[src/rtl/arm_pkg.sv]
// Shared ARM datapath constants and the fetch buffer entry type.
package arm_pkg;

  localparam logic [31:0] PC_INC         = 32'd4;
  localparam logic [31:0] PC_READ_OFFSET = 32'd8;

  typedef struct packed {
    logic [31:0] pc;
    logic [31:0] instr;
  } fetch_entry_t;

endpackage

[src/rtl/fetch_pc_unit_fifo.sv]
// fetch_fifo: power-of-two synchronous FIFO of fetch entries with flush and occupancy count.
module fetch_fifo
  import arm_pkg::*;
#(
  parameter int unsigned DEPTH = 2,
  localparam int unsigned AW = $clog2(DEPTH),
  localparam int unsigned CW = AW + 1
) (
  input  logic          clk,
  input  logic          reset_n,
  input  logic          flush_i,
  input  logic          push_i,
  input  logic          pop_i,
  input  fetch_entry_t  wdata_i,
  output fetch_entry_t  rdata_o,
  output logic          full_o,
  output logic          empty_o,
  output logic [CW-1:0] count_o
);

  fetch_entry_t  mem_q [DEPTH];
  logic [AW-1:0] wr_q;
  logic [AW-1:0] rd_q;
  logic [CW-1:0] cnt_q;

  // Storage is reset so the head reads as zero out of reset.
  always_ff @(posedge clk or negedge reset_n) begin
    if (!reset_n) begin
      for (int unsigned i = 0; i < DEPTH; i++) mem_q[i] <= '0;
      wr_q  <= '0;
      rd_q  <= '0;
      cnt_q <= '0;
    end else if (flush_i) begin
      wr_q  <= '0;
      rd_q  <= '0;
      cnt_q <= '0;
    end else begin
      if (push_i) begin
        mem_q[wr_q] <= wdata_i;
        wr_q        <= wr_q + AW'(1);
      end
      if (pop_i) rd_q <= rd_q + AW'(1);
      if (push_i && !pop_i)      cnt_q <= cnt_q + CW'(1);
      else if (pop_i && !push_i) cnt_q <= cnt_q - CW'(1);
    end
  end

  assign rdata_o = mem_q[rd_q];
  assign full_o  = (cnt_q == CW'(DEPTH));
  assign empty_o = (cnt_q == '0);
  assign count_o = cnt_q;

endmodule

[src/rtl/fetch_pc_unit.sv]
// Fetch PC, credit-based imem requests, redirect/drop handling and decode-side buffer.
// Optional performance counters when FETCH_PERF_EN is defined.
module fetch_pc_unit
  import arm_pkg::*;
#(
  parameter logic [31:0] RESET_PC   = 32'h0000_0000,
  parameter int unsigned IBUF_DEPTH = 2
) (
  input  logic        clk,
  input  logic        reset_n,
  output logic        imem_req,
  output logic [31:0] imem_addr,
  input  logic        imem_gnt,
  input  logic        imem_rvalid,
  input  logic [31:0] imem_rdata,
  output logic        dec_valid,
  output logic [31:0] dec_instr,
  output logic [31:0] dec_pc,
  input  logic        dec_ready,
  input  logic        br_taken,
  input  logic [31:0] br_pc,
  input  logic [31:0] br_imm
`ifdef FETCH_PERF_EN
  ,
  output logic [31:0] perf_fetch_cnt,
  output logic [31:0] perf_flush_cnt
`endif
);

  localparam int unsigned CW = $clog2(IBUF_DEPTH) + 1;
  localparam logic [CW:0] DEPTH_L = (CW+1)'(IBUF_DEPTH);

  logic [31:0]   fpc_q, fpc_d;
  logic [31:0]   rsp_pc_q, rsp_pc_d;
  logic [CW-1:0] out_q, out_d;
  logic [CW-1:0] drop_q, drop_d;

  logic [CW-1:0] fifo_count;
  logic          fifo_full, fifo_empty;
  logic          fifo_push, fifo_pop;
  fetch_entry_t  fifo_head, fifo_wdata;

  logic [CW:0]   in_use;
  logic          grant;
  logic [31:0]   br_sum, br_target;

  assign in_use    = {1'b0, out_q} + {1'b0, fifo_count};
  assign imem_req  = !br_taken && (in_use < DEPTH_L);
  assign imem_addr = fpc_q;
  assign grant     = imem_req && imem_gnt;

  assign br_sum    = br_pc + PC_READ_OFFSET + br_imm;
  assign br_target = {br_sum[31:2], 2'b00};

  // Responses are in order and every stale one is dropped, so live data always
  // belongs to the address sequence starting at the last redirect target.
  assign fifo_push  = imem_rvalid && (drop_q == '0) && !br_taken && !fifo_full;
  assign fifo_pop   = dec_valid && dec_ready;
  assign fifo_wdata = '{pc: rsp_pc_q, instr: imem_rdata};

  assign dec_valid = !fifo_empty && !br_taken;
  assign dec_instr = fifo_head.instr;
  assign dec_pc    = fifo_head.pc;

  always_comb begin
    fpc_d    = fpc_q;
    rsp_pc_d = rsp_pc_q;
    out_d    = out_q;
    drop_d   = drop_q;

    if (br_taken)   fpc_d = br_target;
    else if (grant) fpc_d = fpc_q + PC_INC;

    if (br_taken)       rsp_pc_d = br_target;
    else if (fifo_push) rsp_pc_d = rsp_pc_q + PC_INC;

    if (grant && !imem_rvalid)      out_d = out_q + CW'(1);
    else if (!grant && imem_rvalid) out_d = out_q - CW'(1);

    if (br_taken)                         drop_d = out_q - (imem_rvalid ? CW'(1) : '0);
    else if (imem_rvalid && drop_q != '0) drop_d = drop_q - CW'(1);
  end

  always_ff @(posedge clk or negedge reset_n) begin
    if (!reset_n) begin
      fpc_q    <= RESET_PC;
      rsp_pc_q <= RESET_PC;
      out_q    <= '0;
      drop_q   <= '0;
    end else begin
      fpc_q    <= fpc_d;
      rsp_pc_q <= rsp_pc_d;
      out_q    <= out_d;
      drop_q   <= drop_d;
    end
  end

  fetch_fifo #(
    .DEPTH (IBUF_DEPTH)
  ) u_fifo (
    .clk     (clk),
    .reset_n (reset_n),
    .flush_i (br_taken),
    .push_i  (fifo_push),
    .pop_i   (fifo_pop),
    .wdata_i (fifo_wdata),
    .rdata_o (fifo_head),
    .full_o  (fifo_full),
    .empty_o (fifo_empty),
    .count_o (fifo_count)
  );

`ifdef FETCH_PERF_EN
  logic [31:0] perf_fetch_q, perf_flush_q;

  always_ff @(posedge clk or negedge reset_n) begin
    if (!reset_n) begin
      perf_fetch_q <= '0;
      perf_flush_q <= '0;
    end else begin
      if (fifo_pop) perf_fetch_q <= perf_fetch_q + 32'd1;
      if (br_taken) perf_flush_q <= perf_flush_q + 32'd1;
    end
  end

  assign perf_fetch_cnt = perf_fetch_q;
  assign perf_flush_cnt = perf_flush_q;
`endif

endmodule

[config.mk]
export PLATFORM = ihp-sg13g2
export DESIGN_NAME = fetch_pc_unit
export DESIGN_NICKNAME = d
export VERILOG_FILES = /design/src/rtl/arm_pkg.sv /design/src/rtl/fetch_pc_unit_fifo.sv /design/src/rtl/fetch_pc_unit.sv
export SDC_FILE = /design/constraint.sdc
export NUM_CORES = 1
export LEC_CHECK = 0
export BUFFER_PORTS_ARGS = -buffer_cell sg13g2_buf_2
export CAP_MARGIN = 20
export CORE_AREA = 20 20 253 302
export DETAILED_ROUTE_END_ITERATION = 12
export DIE_AREA = 0 0 273 322
export GPL_TIMING_DRIVEN = 0
export SLEW_MARGIN = 20
export SYNTH_ARGS = -nofsm -noshare
export SYNTH_HDL_FRONTEND = slang
export SYNTH_SLANG_ARGS = --single-unit
[constraint.sdc]
create_clock -name clk -period 2.4 [get_ports clk]
set_clock_uncertainty 0.2 [all_clocks]
set_input_delay 0.36 -clock clk [delete_from_list [all_inputs] [get_ports clk]]
set_output_delay 0.36 -clock clk [all_outputs]
set_load 0.01 [all_outputs]
==> results of run 1 <==
## per-layer routing
metal	vias to the layer above	part of all wire [%]
Metal1	5495	-
Metal4	0	3.4
Metal3	204	42
Metal2	4898	54
Metal5	-	0
## Yosys cell counts, drive strengths merged (3+ instances only)
| master | n |
|---|---|
| or4 | 3 |
| mux2 | 193 |
| o21ai | 109 |
| dfrbpq | 192 |
| or2 | 15 |
| a21o | 40 |
| buf | 118 |
| nor2 | 85 |
| and2 | 35 |
| and3 | 17 |
| nand4 | 16 |
| xnor2 | 79 |
| nand2 | 118 |
| nor2b | 3 |
| a21oi | 98 |
| nand3 | 37 |
| nand2b | 17 |
| xor2 | 41 |
| nor4 | 10 |
| and4 | 3 |
| inv | 53 |
| a221oi | 11 |
| nor3 | 28 |
| a22oi | 22 |
| or3 | 13 |
## final timing paths
path                                                end  slack, ns  cells after the start
max in group asynchronous   u_fifo.mem_q[5]$_DFFE_PN0P_       1.11                      5
min in group asynchronous     imem_addr[31]$_DFFE_PN0P_       0.32                      3
max reg2reg                   imem_addr[31]$_DFFE_PN0P_       0.11                     14
min reg2reg                u_fifo.mem_q[38]$_DFFE_PN0P_       0.08                      2
max                           imem_addr[31]$_DFFE_PN0P_       0.11                     13
min                        u_fifo.mem_q[31]$_DFFE_PN0P_       0.02                      2
## worst register-to-register path: cells and delay by family (launching register included)
kind	cells	stage delay, ns
compound gates	1	0.05
xor+xnor	1	0.13
buf+inv	3	0.34
flops	1	0.22
simple gates	9	1.18
## stage by stage
| step | TNS (ns) | util, % | total power (uW) |
|---|---|---|---|
| final | 0 | 41.5 | 12500 |
| after floorplan | 0 | - | 8290 |
| after detailed placement | -21.38 | 37.9 | 9530 |
| after global placement | -135.15 | 37.1 | 9410 |
| after CTS | -0.0411 | 41.2 | 12600 |
| after global routing | -0.0695 | 41.5 | 13100 |
## state kept, by name, indices dropped and copies added (netlist names)
| register | count |
|---|---|
| drop_q | 2 |
| imem_addr | 30 |
| out_q | 2 |
| rsp_pc_q | 30 |
| u_fifo.count_o | 2 |
| u_fifo.mem_q | 124 |
| u_fifo.rd_q | 1 |
| u_fifo.wr_q | 1 |
## power breakdown
group | switching [uW] | total [uW] | internal, uW
clock | 987 | 2970 | 1980
combinational | 1410 | 3060 | 1660
sequential | 469 | 6440 | 5970
total | 2860 | 12500 | 9600
## layout by cell type, fill, tap and decap left out, types with 22 or more instances in the layout
master and n:
nor2_1 85, xnor2_1 79, xor2_1 41, buf_1 165, buf_8 45, inv_1 50
nand3_1 37, nor3_1 25, dlygate4sd3_1 31, a21o_1 39, a22oi_1 22, mux2_1 191
buf_2 179, o21ai_1 109, and2_1 35, nand2_1 112, a21oi_1 94, dfrbpq_1 188
## layout make-up
| type | count | area, um^2 |
|---|---|---|
| fill | 3948 | 37600 |
| multi-input combinational | 995 | 11600 |
| sequential | 192 | 9410 |
| timing repair buffer | 279 | 2610 |
| clock buffer | 49 | 1500 |
| buffer | 118 | 1180 |
| inverter | 53 | 294 |
| tie | 4 | 29.0 |
## cells by family (layout without fill, tap and decap cells)
logic type      after synthesis  count (layout)  synth area share, %
flops                       192             192                 41.9
mux                         193             193                 15.6
simple gates                402             402                 15.7
other cells                   1               4               0.0323
buf+inv                     171             499                 6.53
xor+xnor                    120             120                 7.76
compound gates              280             280                 12.5
## timing repair
action / 4_1_cts / 5_1_grt
hold buffers: 31 / 0
setup endpoints to repair: 43 / 50
resized for setup: 7 / 23
hold endpoints to repair: 62 / 0
setup buffers: 8 / 14
pin swaps: 9 / 17
==> results.cfg, run 1 <==
[sta]
fin_crit_sh_pct = 95.3
fmax_mhz = 437
slew_headroom_pct = 83.7
worst_pin_slew_ns = 0.410
rsz0062_at_grt = yes
min_period_ns = 2.29
drv_slew = 0
drv_fanout = 1
hold_viol = 0
setup_viol_count_final = 0
worst_slack_ns = 0.114
whs_ns = 0.0156

[clocking]
cts_num_sinks = 192
cts_buffers = 49
cts_max_level = 5
insertion_delay_ns = 0.38
clk_pin_slew_ns = 0.03
cts.path.max_buffers = 3
root_buffer = buf_8
cts_tree = built

[critical_path]
cp_max_fo = 8
cp.arrival_ns = 2.31
critPathCaptureType = flip-flop
crit_path_start_kind = input port
criticalPathCategory = in2reg
crit_chain = buf_1, xor2_1, mux2_1, mux2_1, nor3_1, and3_1, o21ai_1, a21oi_2, o21ai_1, buf_2, a21o_2, and4_2, nor4_1
cp.required_ns = 2.43
critPathSlowestCell = xor2_1
r2r_start = imem_addr[2]$_DFFE_PN0P_
cp_top_family = simple AND/OR/NAND/NOR gates
path_buf_inv = 2
critPathMaxStageDelay_ns = 0.25
cp-startpoint = br_pc[22]

[routing]
wl_metal4_um = 1790
wl_metal2_um = 28300
wl_metal3_um = 21900
vias = 10600
drt_iter0_drc = 539
drc_errors = 0
ant_nets = 0
wire_per_inst_um = 30.7
drtPass1Iterations = 4
drt-total-wl_um = 52000
viasPerCell = 6.27

[run]
max_cap_violations = 0

[global_routing]
grt_util_metal2_pct = 19.5
grt.busiest_layer = Metal2
grt_antenna_before_repair = 0
gr-usage-metal3_pct = 11.6
gr-total-overflow = 0
grt_pass1_wl_um = 77400
grt_pass1_vias = 11000
track_usage_pct = 7.65
metal4_usage_pct = 0.292
grt_max_degree = 17

[synthesis]
synthTopCellsByArea = dfrbpq_1, mux2_1, xnor2_1, o21ai_1, a21oi_1
ys_warn_count = 1
synth_cell_types = 41
avgSynthCellArea_um2 = 16.5
synthCells = 1359
yosysTopAreaCell = dfrbpq_1
ys_seq_elements = 192
ys_seq_area_share_pct = 41.9
synth.top_cell.area_share_pct = 41.9
syn_area_um2 = 22400
synth_flop_cell = dfrbpq_1

[place]
globalplace.congestion = 0.518
port_buffers = 148
dp_cells = 1588
dp_hpwl_um = 42000
dpl_cell_area_um2 = 24400
pre_cts_slack_ns = -0.490

[cells_and_area]
final_cells = 1690
syn2layout_area_growth_pct = 18.7
nNetsFinal = 1794
final_cell_area_um2 = 26600
drive_above_1_share_pct = 16.7
diodes = 0

[die]
tap_cells = 0
core_um2 = 64200
dieHeight_um = 322
rows = 73
fp.dieW_um = 273
start_util_pct = 34.9
ioPinCount = 200
die_area_um2 = 87900

[worst_hold_path]
min_from = imem_rdata[31]
hp-class = in2reg

[power_and_ir_drop]
power_density_nw_per_um2 = 468
power.leakage_uw = 2.52
worst_ir_drop_vdd_mv = 9.37

[outcome]
failed_checks = fanout limit
status = finished with violations
(Power assumes the default switching activity.)
==> inputs of run 2 (changes only) <==
--- a/config.mk
+++ b/config.mk
@@ -8,6 +8,7 @@
 export BUFFER_PORTS_ARGS = -buffer_cell sg13g2_buf_2
 export CAP_MARGIN = 20
 export CORE_AREA = 20 20 253 302
+export CTS_BUF_LIST = sg13g2_buf_16
 export DETAILED_ROUTE_END_ITERATION = 12
 export DIE_AREA = 0 0 273 322
 export GPL_TIMING_DRIVEN = 0
==> run 2 against run 1 <==
  * Fmax down 1.1%
  * Worst setup slack got worse by 0.026 ns
  * Critical path type unchanged
  * Clock power is 38% higher
  * Sequential power barely moved
  * Combinational power is essentially flat
  * Die area is the same
  * Via count decreased by 0.54%
  * Critical path depth grew 5
  * Critical endpoint is now rsp_pc_q[31]$_DFFE_PN0P_
  * Register-to-register slack better by 0.02 ns
  * The run still ends with fanout limit unresolved
  * Largest cell class unchanged
  * Design area increased by 1.5%
==> results.cfg, run 2 (same netlist as run 1, synthesis figures left out) <==
[clocking]
insertion_delay_ns = 0.29
cts.path.max_buffers = 3
cts_buffers = 49
postCtsHoldBufs = 0
cts_tree = built
root_buffer = buf_16
cts_num_sinks = 192
cts_max_level = 5
clk_pin_slew_ns = 0.02

[global_routing]
grt_antenna_before_repair = 0
track_usage_pct = 7.59
grt_max_degree = 17
grt_pass1_wl_um = 76800
gr-total-overflow = 0
grt_pass1_vias = 10800

[power_and_ir_drop]
power.share.combinational_pct = 22.4
swShare_pct = 22.2
power_frac_seq_pct = 47.4
power.leakage_uw = 2.50
power.total_uw = 13600
worst_ir_drop_vdd_mv = 3.94
p_int_uw = 10600
switching_power_uw = 3030
clock_power_share_pct = 30.2
power_density_nw_per_um2 = 503

[outcome]
status = finished with violations
failed_checks = fanout limit

[critical_path]
crit_path_start_kind = input port
cp_max_fo = 8
path_buf_inv = 7
cp.depth = 18
critPathMaxStageDelay_ns = 0.21
critPathSlowestCell = a221oi_1
cp.arrival_ns = 2.27
critPathCaptureType = flip-flop
cp_top_family = compound AO/OA/AOI/OAI gates
criticalPathCategory = in2reg
crit_chain = buf_8, buf_4, and2_1, buf_1, nor4_1, a221oi_1, buf_2, buf_1, or3_1, a21oi_2, o21ai_1, buf_2, a21oi_2, o21ai_1, buf_2, a21o_1, a221oi_1, nor4_1
reg2regPathDepth = 16
crit_path_frequent_cell = buf_2
cp.required_ns = 2.36

[routing]
wire_per_inst_um = 31.0
drtPass1Iterations = 5
drt-total-wl_um = 51900
vias = 10500
viasPerCell = 6.30
ant_nets = 0
drt_iter0_drc = 507
drc_errors = 0

[cells_and_area]
syn2layout_area_growth_pct = 20.4
regMostFlops = u_fifo.mem_q
final_cell_mix = mux2_1, dfrbpq_1, buf_2, buf_1, nand2_1
fillerInstances = 3926
largest_reg_flops = 124
drive_above_1_share_pct = 17.6
nNetsFinal = 1776
final_common_cell = mux2_1
diodes = 0

[sta]
slew_headroom_pct = 84.7
hold_viol = 0
fin_crit_sh_pct = 96.3
drv_slew = 0
drv_fanout = 1
min_period_ns = 2.31
whs_ns = 0.0667
fmax_mhz = 433
setup_viol_count_final = 0
worst_pin_slew_ns = 0.383
rsz0062_at_grt = yes

[run]
max_cap_violations = 0

[place]
port_buffers = 148
globalplace.congestion = 0.518
dp_hpwl_um = 42000

[die]
dieHeight_um = 322
start_util_pct = 34.9
ioPinCount = 200
die_area_um2 = 87900
rows = 73
core_um2 = 64200
tap_cells = 0
fp.dieW_um = 273

[worst_hold_path]
hold_path_depth = 2
hp-class = in2reg
## run 2: changes by cell type in the layout (fill, tap and decap cells not counted), moves of 2 or more
cell and change:
buf_16 +33, buf_8 -33, dlygate4sd3_1 -31, buf_1 +8, buf_4 +5, nand2_1 -2
nand2_2 +2, nor2_1 -2, nor2_2 +2, nor3_1 -2, nor3_2 +2
## run 2: final cells by class
cell class | instances | area, um^2 | share of cell area [%]
Multi-Input combinational cell | 995 | 11700 | 43.2
Timing Repair Buffer | 262 | 2240 | 8.29
Sequential cell | 192 | 9410 | 34.8
Clock buffer | 49 | 2220 | 8.22
Tie cell | 4 | 29.0 | 0.107
Buffer | 117 | 1170 | 4.33
Inverter | 53 | 294 | 1.09
## run 2: through the flow
step	instances	setup TNS [ns]	setup WS (ns)	util (%)	instance area (um^2)
global route	1672	-0.0626	-0.0265	42.1	27000
floorplan	1362	0	0.0479	-	22500
finish	1672	0	0.0879	42.1	27000
global placement	1510	-135.15	-0.767	37.1	23800
CTS	1650	-0.0389	-0.0389	41.6	26700
detailed placement	1588	-21.38	-0.490	37.9	24400
## run 2: metal layers
| layer | wire [um] | share of wire, % | global-route usage (%) |
|---|---|---|---|
| Metal2 | 28200 | 54 | 19.4 |
| Metal3 | 21900 | 42 | 11.5 |
| Metal4 | 1810 | 3.5 | 0.292 |
| Metal5 | 18 | 0.035 | 0 |
## run 2: what timing repair did
action / in CTS / in global routing
pin swaps: 12 / 30
endpoints found under the setup margin: 45 / 53
setup buffers: 13 / 23
resized for setup: 9 / 35
## run 2: worst paths after layout
kind	startpoint	end	slack, ns
max reg2reg	rsp_pc_q[3]$_DFFE_PN0P_	rsp_pc_q[31]$_DFFE_PN0P_	0.13
max in group asynchronous	reset_n	u_fifo.mem_q[5]$_DFFE_PN0P_	1.03
min reg2reg	u_fifo.mem_q[38]$_DFFE_PN0P_	u_fifo.mem_q[38]$_DFFE_PN0P_	0.08
min in group asynchronous	reset_n	rsp_pc_q[31]$_DFFE_PN0P_	0.41
max	br_imm[12]	rsp_pc_q[31]$_DFFE_PN0P_	0.09
min	imem_rdata[26]	u_fifo.mem_q[90]$_DFFE_PN0P_	0.07
## run 2: power by group through the flow
| stage | combinational (uW) | clock, uW | sequential [uW] |
|---|---|---|---|
| final | 3040 | 4110 | 6450 |
| after global routing | 3370 | 4280 | 6540 |
| after CTS | 3090 | 4140 | 6450 |
| after detailed placement | 3050 | 0 | 6480 |
| after global placement | 2960 | 0 | 6450 |
| after floorplan | 1940 | 0 | 6340 |
==> inputs of run 3 (changes only) <==
--- a/config.mk
+++ b/config.mk
@@ -7,11 +7,13 @@
 export LEC_CHECK = 0
 export BUFFER_PORTS_ARGS = -buffer_cell sg13g2_buf_2
 export CAP_MARGIN = 20
+export CELL_PAD_IN_SITES_DETAIL_PLACEMENT = 1
+export CELL_PAD_IN_SITES_GLOBAL_PLACEMENT = 1
 export CORE_AREA = 20 20 253 302
 export CTS_BUF_LIST = sg13g2_buf_16
 export DETAILED_ROUTE_END_ITERATION = 12
 export DIE_AREA = 0 0 273 322
-export GPL_TIMING_DRIVEN = 0
+export PLACE_DENSITY_LB_ADDON = 0.1
 export SLEW_MARGIN = 20
 export SYNTH_ARGS = -nofsm -noshare
 export SYNTH_HDL_FRONTEND = slang
==> run 3 against run 2 <==
  * The flow still finishes with violations (fanout limit)
  * Global-route usage hardly changed
  * Routed wire length is 1.2% lower
  * Largest cell class unchanged
  * First-iteration DRC count is 23% lower
  * Clock power hardly changed
  * Non-clock buffer count is 74 higher
  * Die area stayed put
  * Fmax is 3.3% higher
==> results.cfg, run 3 (same netlist as run 1, synthesis figures left out) <==
[die]
core_um2 = 64200
ioPinCount = 200
dieHeight_um = 322
rows = 73
tap_cells = 0
fp.dieW_um = 273
start_util_pct = 34.9
die_area_um2 = 87900

[critical_path]
crit_chain = buf_2, nand2_1, buf_1, nor2_1, a221oi_1, o21ai_1, or3_1, o21ai_1, a21oi_2, o21ai_1, buf_1, nand2_2, a221oi_1, nor4_1
critPathMaxStageDelay_ns = 0.25
cp.required_ns = 2.37
cp_max_fo = 7
critPathSlowestCell = a221oi_1
cp.arrival_ns = 2.21
criticalPathCategory = in2reg
crit_path_start_kind = input port
crit_path_frequent_cell = o21ai_1
critPathCaptureType = flip-flop

[worst_hold_path]
hp-class = in2reg

[routing]
wl_metal4_um = 376
wl_metal2_um = 27400
wire_per_inst_um = 29.4
vias = 10500
viasPerCell = 6.01
drtPass1Iterations = 4
drt_iter0_drc = 391
ant_nets = 0
drt-total-wl_um = 51300
drc_errors = 0
wl_metal3_um = 23500

[power_and_ir_drop]
swShare_pct = 22.1
power.share.combinational_pct = 21.8
switching_power_uw = 2990
p_int_uw = 10500
clock_power_share_pct = 30.4
worst_ir_drop_vdd_mv = 18.5
power_density_nw_per_um2 = 495
power.leakage_uw = 2.34
power_frac_seq_pct = 47.8

[cells_and_area]
nNetsFinal = 1850
utilization_pct = 42.6
multi_input_area_um2 = 11600
fillerInstances = 4426
final_common_cell = buf_1
regMostFlops = u_fifo.mem_q
largest_reg_flops = 124
syn2layout_area_growth_pct = 21.8
diodes = 0
seq_area_um2 = 9410
final_cell_area_um2 = 27300
drive_above_1_share_pct = 17.0
final_cell_mix = buf_1, buf_2, dfrbpq_1, mux2_1, nand2_1

[sta]
rsz0062_at_grt = no
min_period_ns = 2.24
setup_viol_count_final = 0
fin_crit_sh_pct = 93.2
hold_viol = 0
worst_slack_ns = 0.162
fmax_mhz = 447
drv_slew = 0
drv_fanout = 1
worst_pin_slew_ns = 0.293
slew_headroom_pct = 88.3

[run]
max_cap_violations = 0

[clocking]
cts.path.max_buffers = 3
cts_max_level = 5
cts_buffers = 49
cts_num_sinks = 192
insertion_delay_ns = 0.30
clk_pin_slew_ns = 0.02
root_buffer = buf_16
cts_resized = 0
cts_tree = built

[global_routing]
grt_antenna_before_repair = 0
grt_max_degree = 17
grt_pass1_wl_um = 79000
track_usage_pct = 7.63
gr-total-overflow = 0
grt_pass1_vias = 11700

[place]
globalplace.congestion = 0.517
dpl_cell_area_um2 = 25000
port_buffers = 195
dp_hpwl_um = 41700
pre_cts_slack_ns = -0.138

[outcome]
status = finished with violations
failed_checks = fanout limit
==> run 3: cell count changes in the layout (fill, tap and decap cells not counted), moves of 5 or more <==
cell,previous run,this run
buf_8,12,2
nand2_1,110,116
nand2_2,8,2
buf_4,14,9
buf_2,179,218
buf_1,173,220
==> run 3: through the flow <==
step,power (uW),std cells,setup TNS (ns),hold slack [ns]
after CTS,13700,1741,0,0.0305
after floorplan,8290,1362,0,0.0626
after global placement,9430,1692,-0.138,0.0725
final,13500,1746,0,0.0647
after detailed placement,9500,1692,-0.802,0.0762
after global routing,14100,1746,0,0.00158
==> run 3: critical path: cells and delay by family <==
kind	cells	cell delay (ns)
AND/OR/NAND/NOR	5	0.48
AO/OA/AOI/OAI	6	1.07
buffers and inverters	3	0.30
==> run 3: final timing paths <==
kind | from | to | slack, ns | cells past startpoint
hold / removal | imem_rdata[7] | u_fifo.mem_q[71]$_DFFE_PN0P_ | 0.06 | 2
max in group asynchronous | reset_n | imem_addr[13]$_DFFE_PN0P_ | 1.18 | 4
min in group asynchronous | reset_n | u_fifo.mem_q[94]$_DFFE_PN0P_ | 0.28 | 2
setup / recovery | br_imm[12] | imem_addr[31]$_DFFE_PN0P_ | 0.16 | 14
hold reg to reg | u_fifo.mem_q[54]$_DFFE_PN0P_ | u_fifo.mem_q[54]$_DFFE_PN0P_ | 0.08 | 2
setup reg to reg | imem_addr[2]$_DFFE_PN0P_ | imem_addr[31]$_DFFE_PN0P_ | 0.18 | 13
==> run 3: power by group through the flow <==
| stage | registers [uW] | logic [uW] | clock network [uW] |
|---|---|---|---|
| global placement | 6470 | 2960 | 0 |
| finish | 6460 | 2950 | 4110 |
| floorplan | 6340 | 1940 | 0 |
| detailed placement | 6510 | 2990 | 0 |
| global route | 6570 | 3280 | 4290 |
| CTS | 6480 | 3020 | 4150 |
==> run 3: routing by layer <==
layer | track usage, % | up-vias | part of all wire [%]
Metal1 | - | 5596 | -
Metal2 | 18.5 | 4850 | 53
Metal3 | 12.5 | 47 | 46
Metal4 | 0.131 | 0 | 0.73
Metal5 | 0 | - | 0
==> run 3: layout make-up <==
class	count	area share, %
clock buffer	49	8.13
inverter	53	1.08
multi-input combinational	995	42.3
sequential	192	34.4
tie	4	0.106
timing repair buffer	453	14.0
==> run 3: repair_timing <==
item	in CTS	in global routing
hold endpoints to repair	0	5
setup buffers	0	1
hold buffers	0	4
setup endpoints to repair	0	1
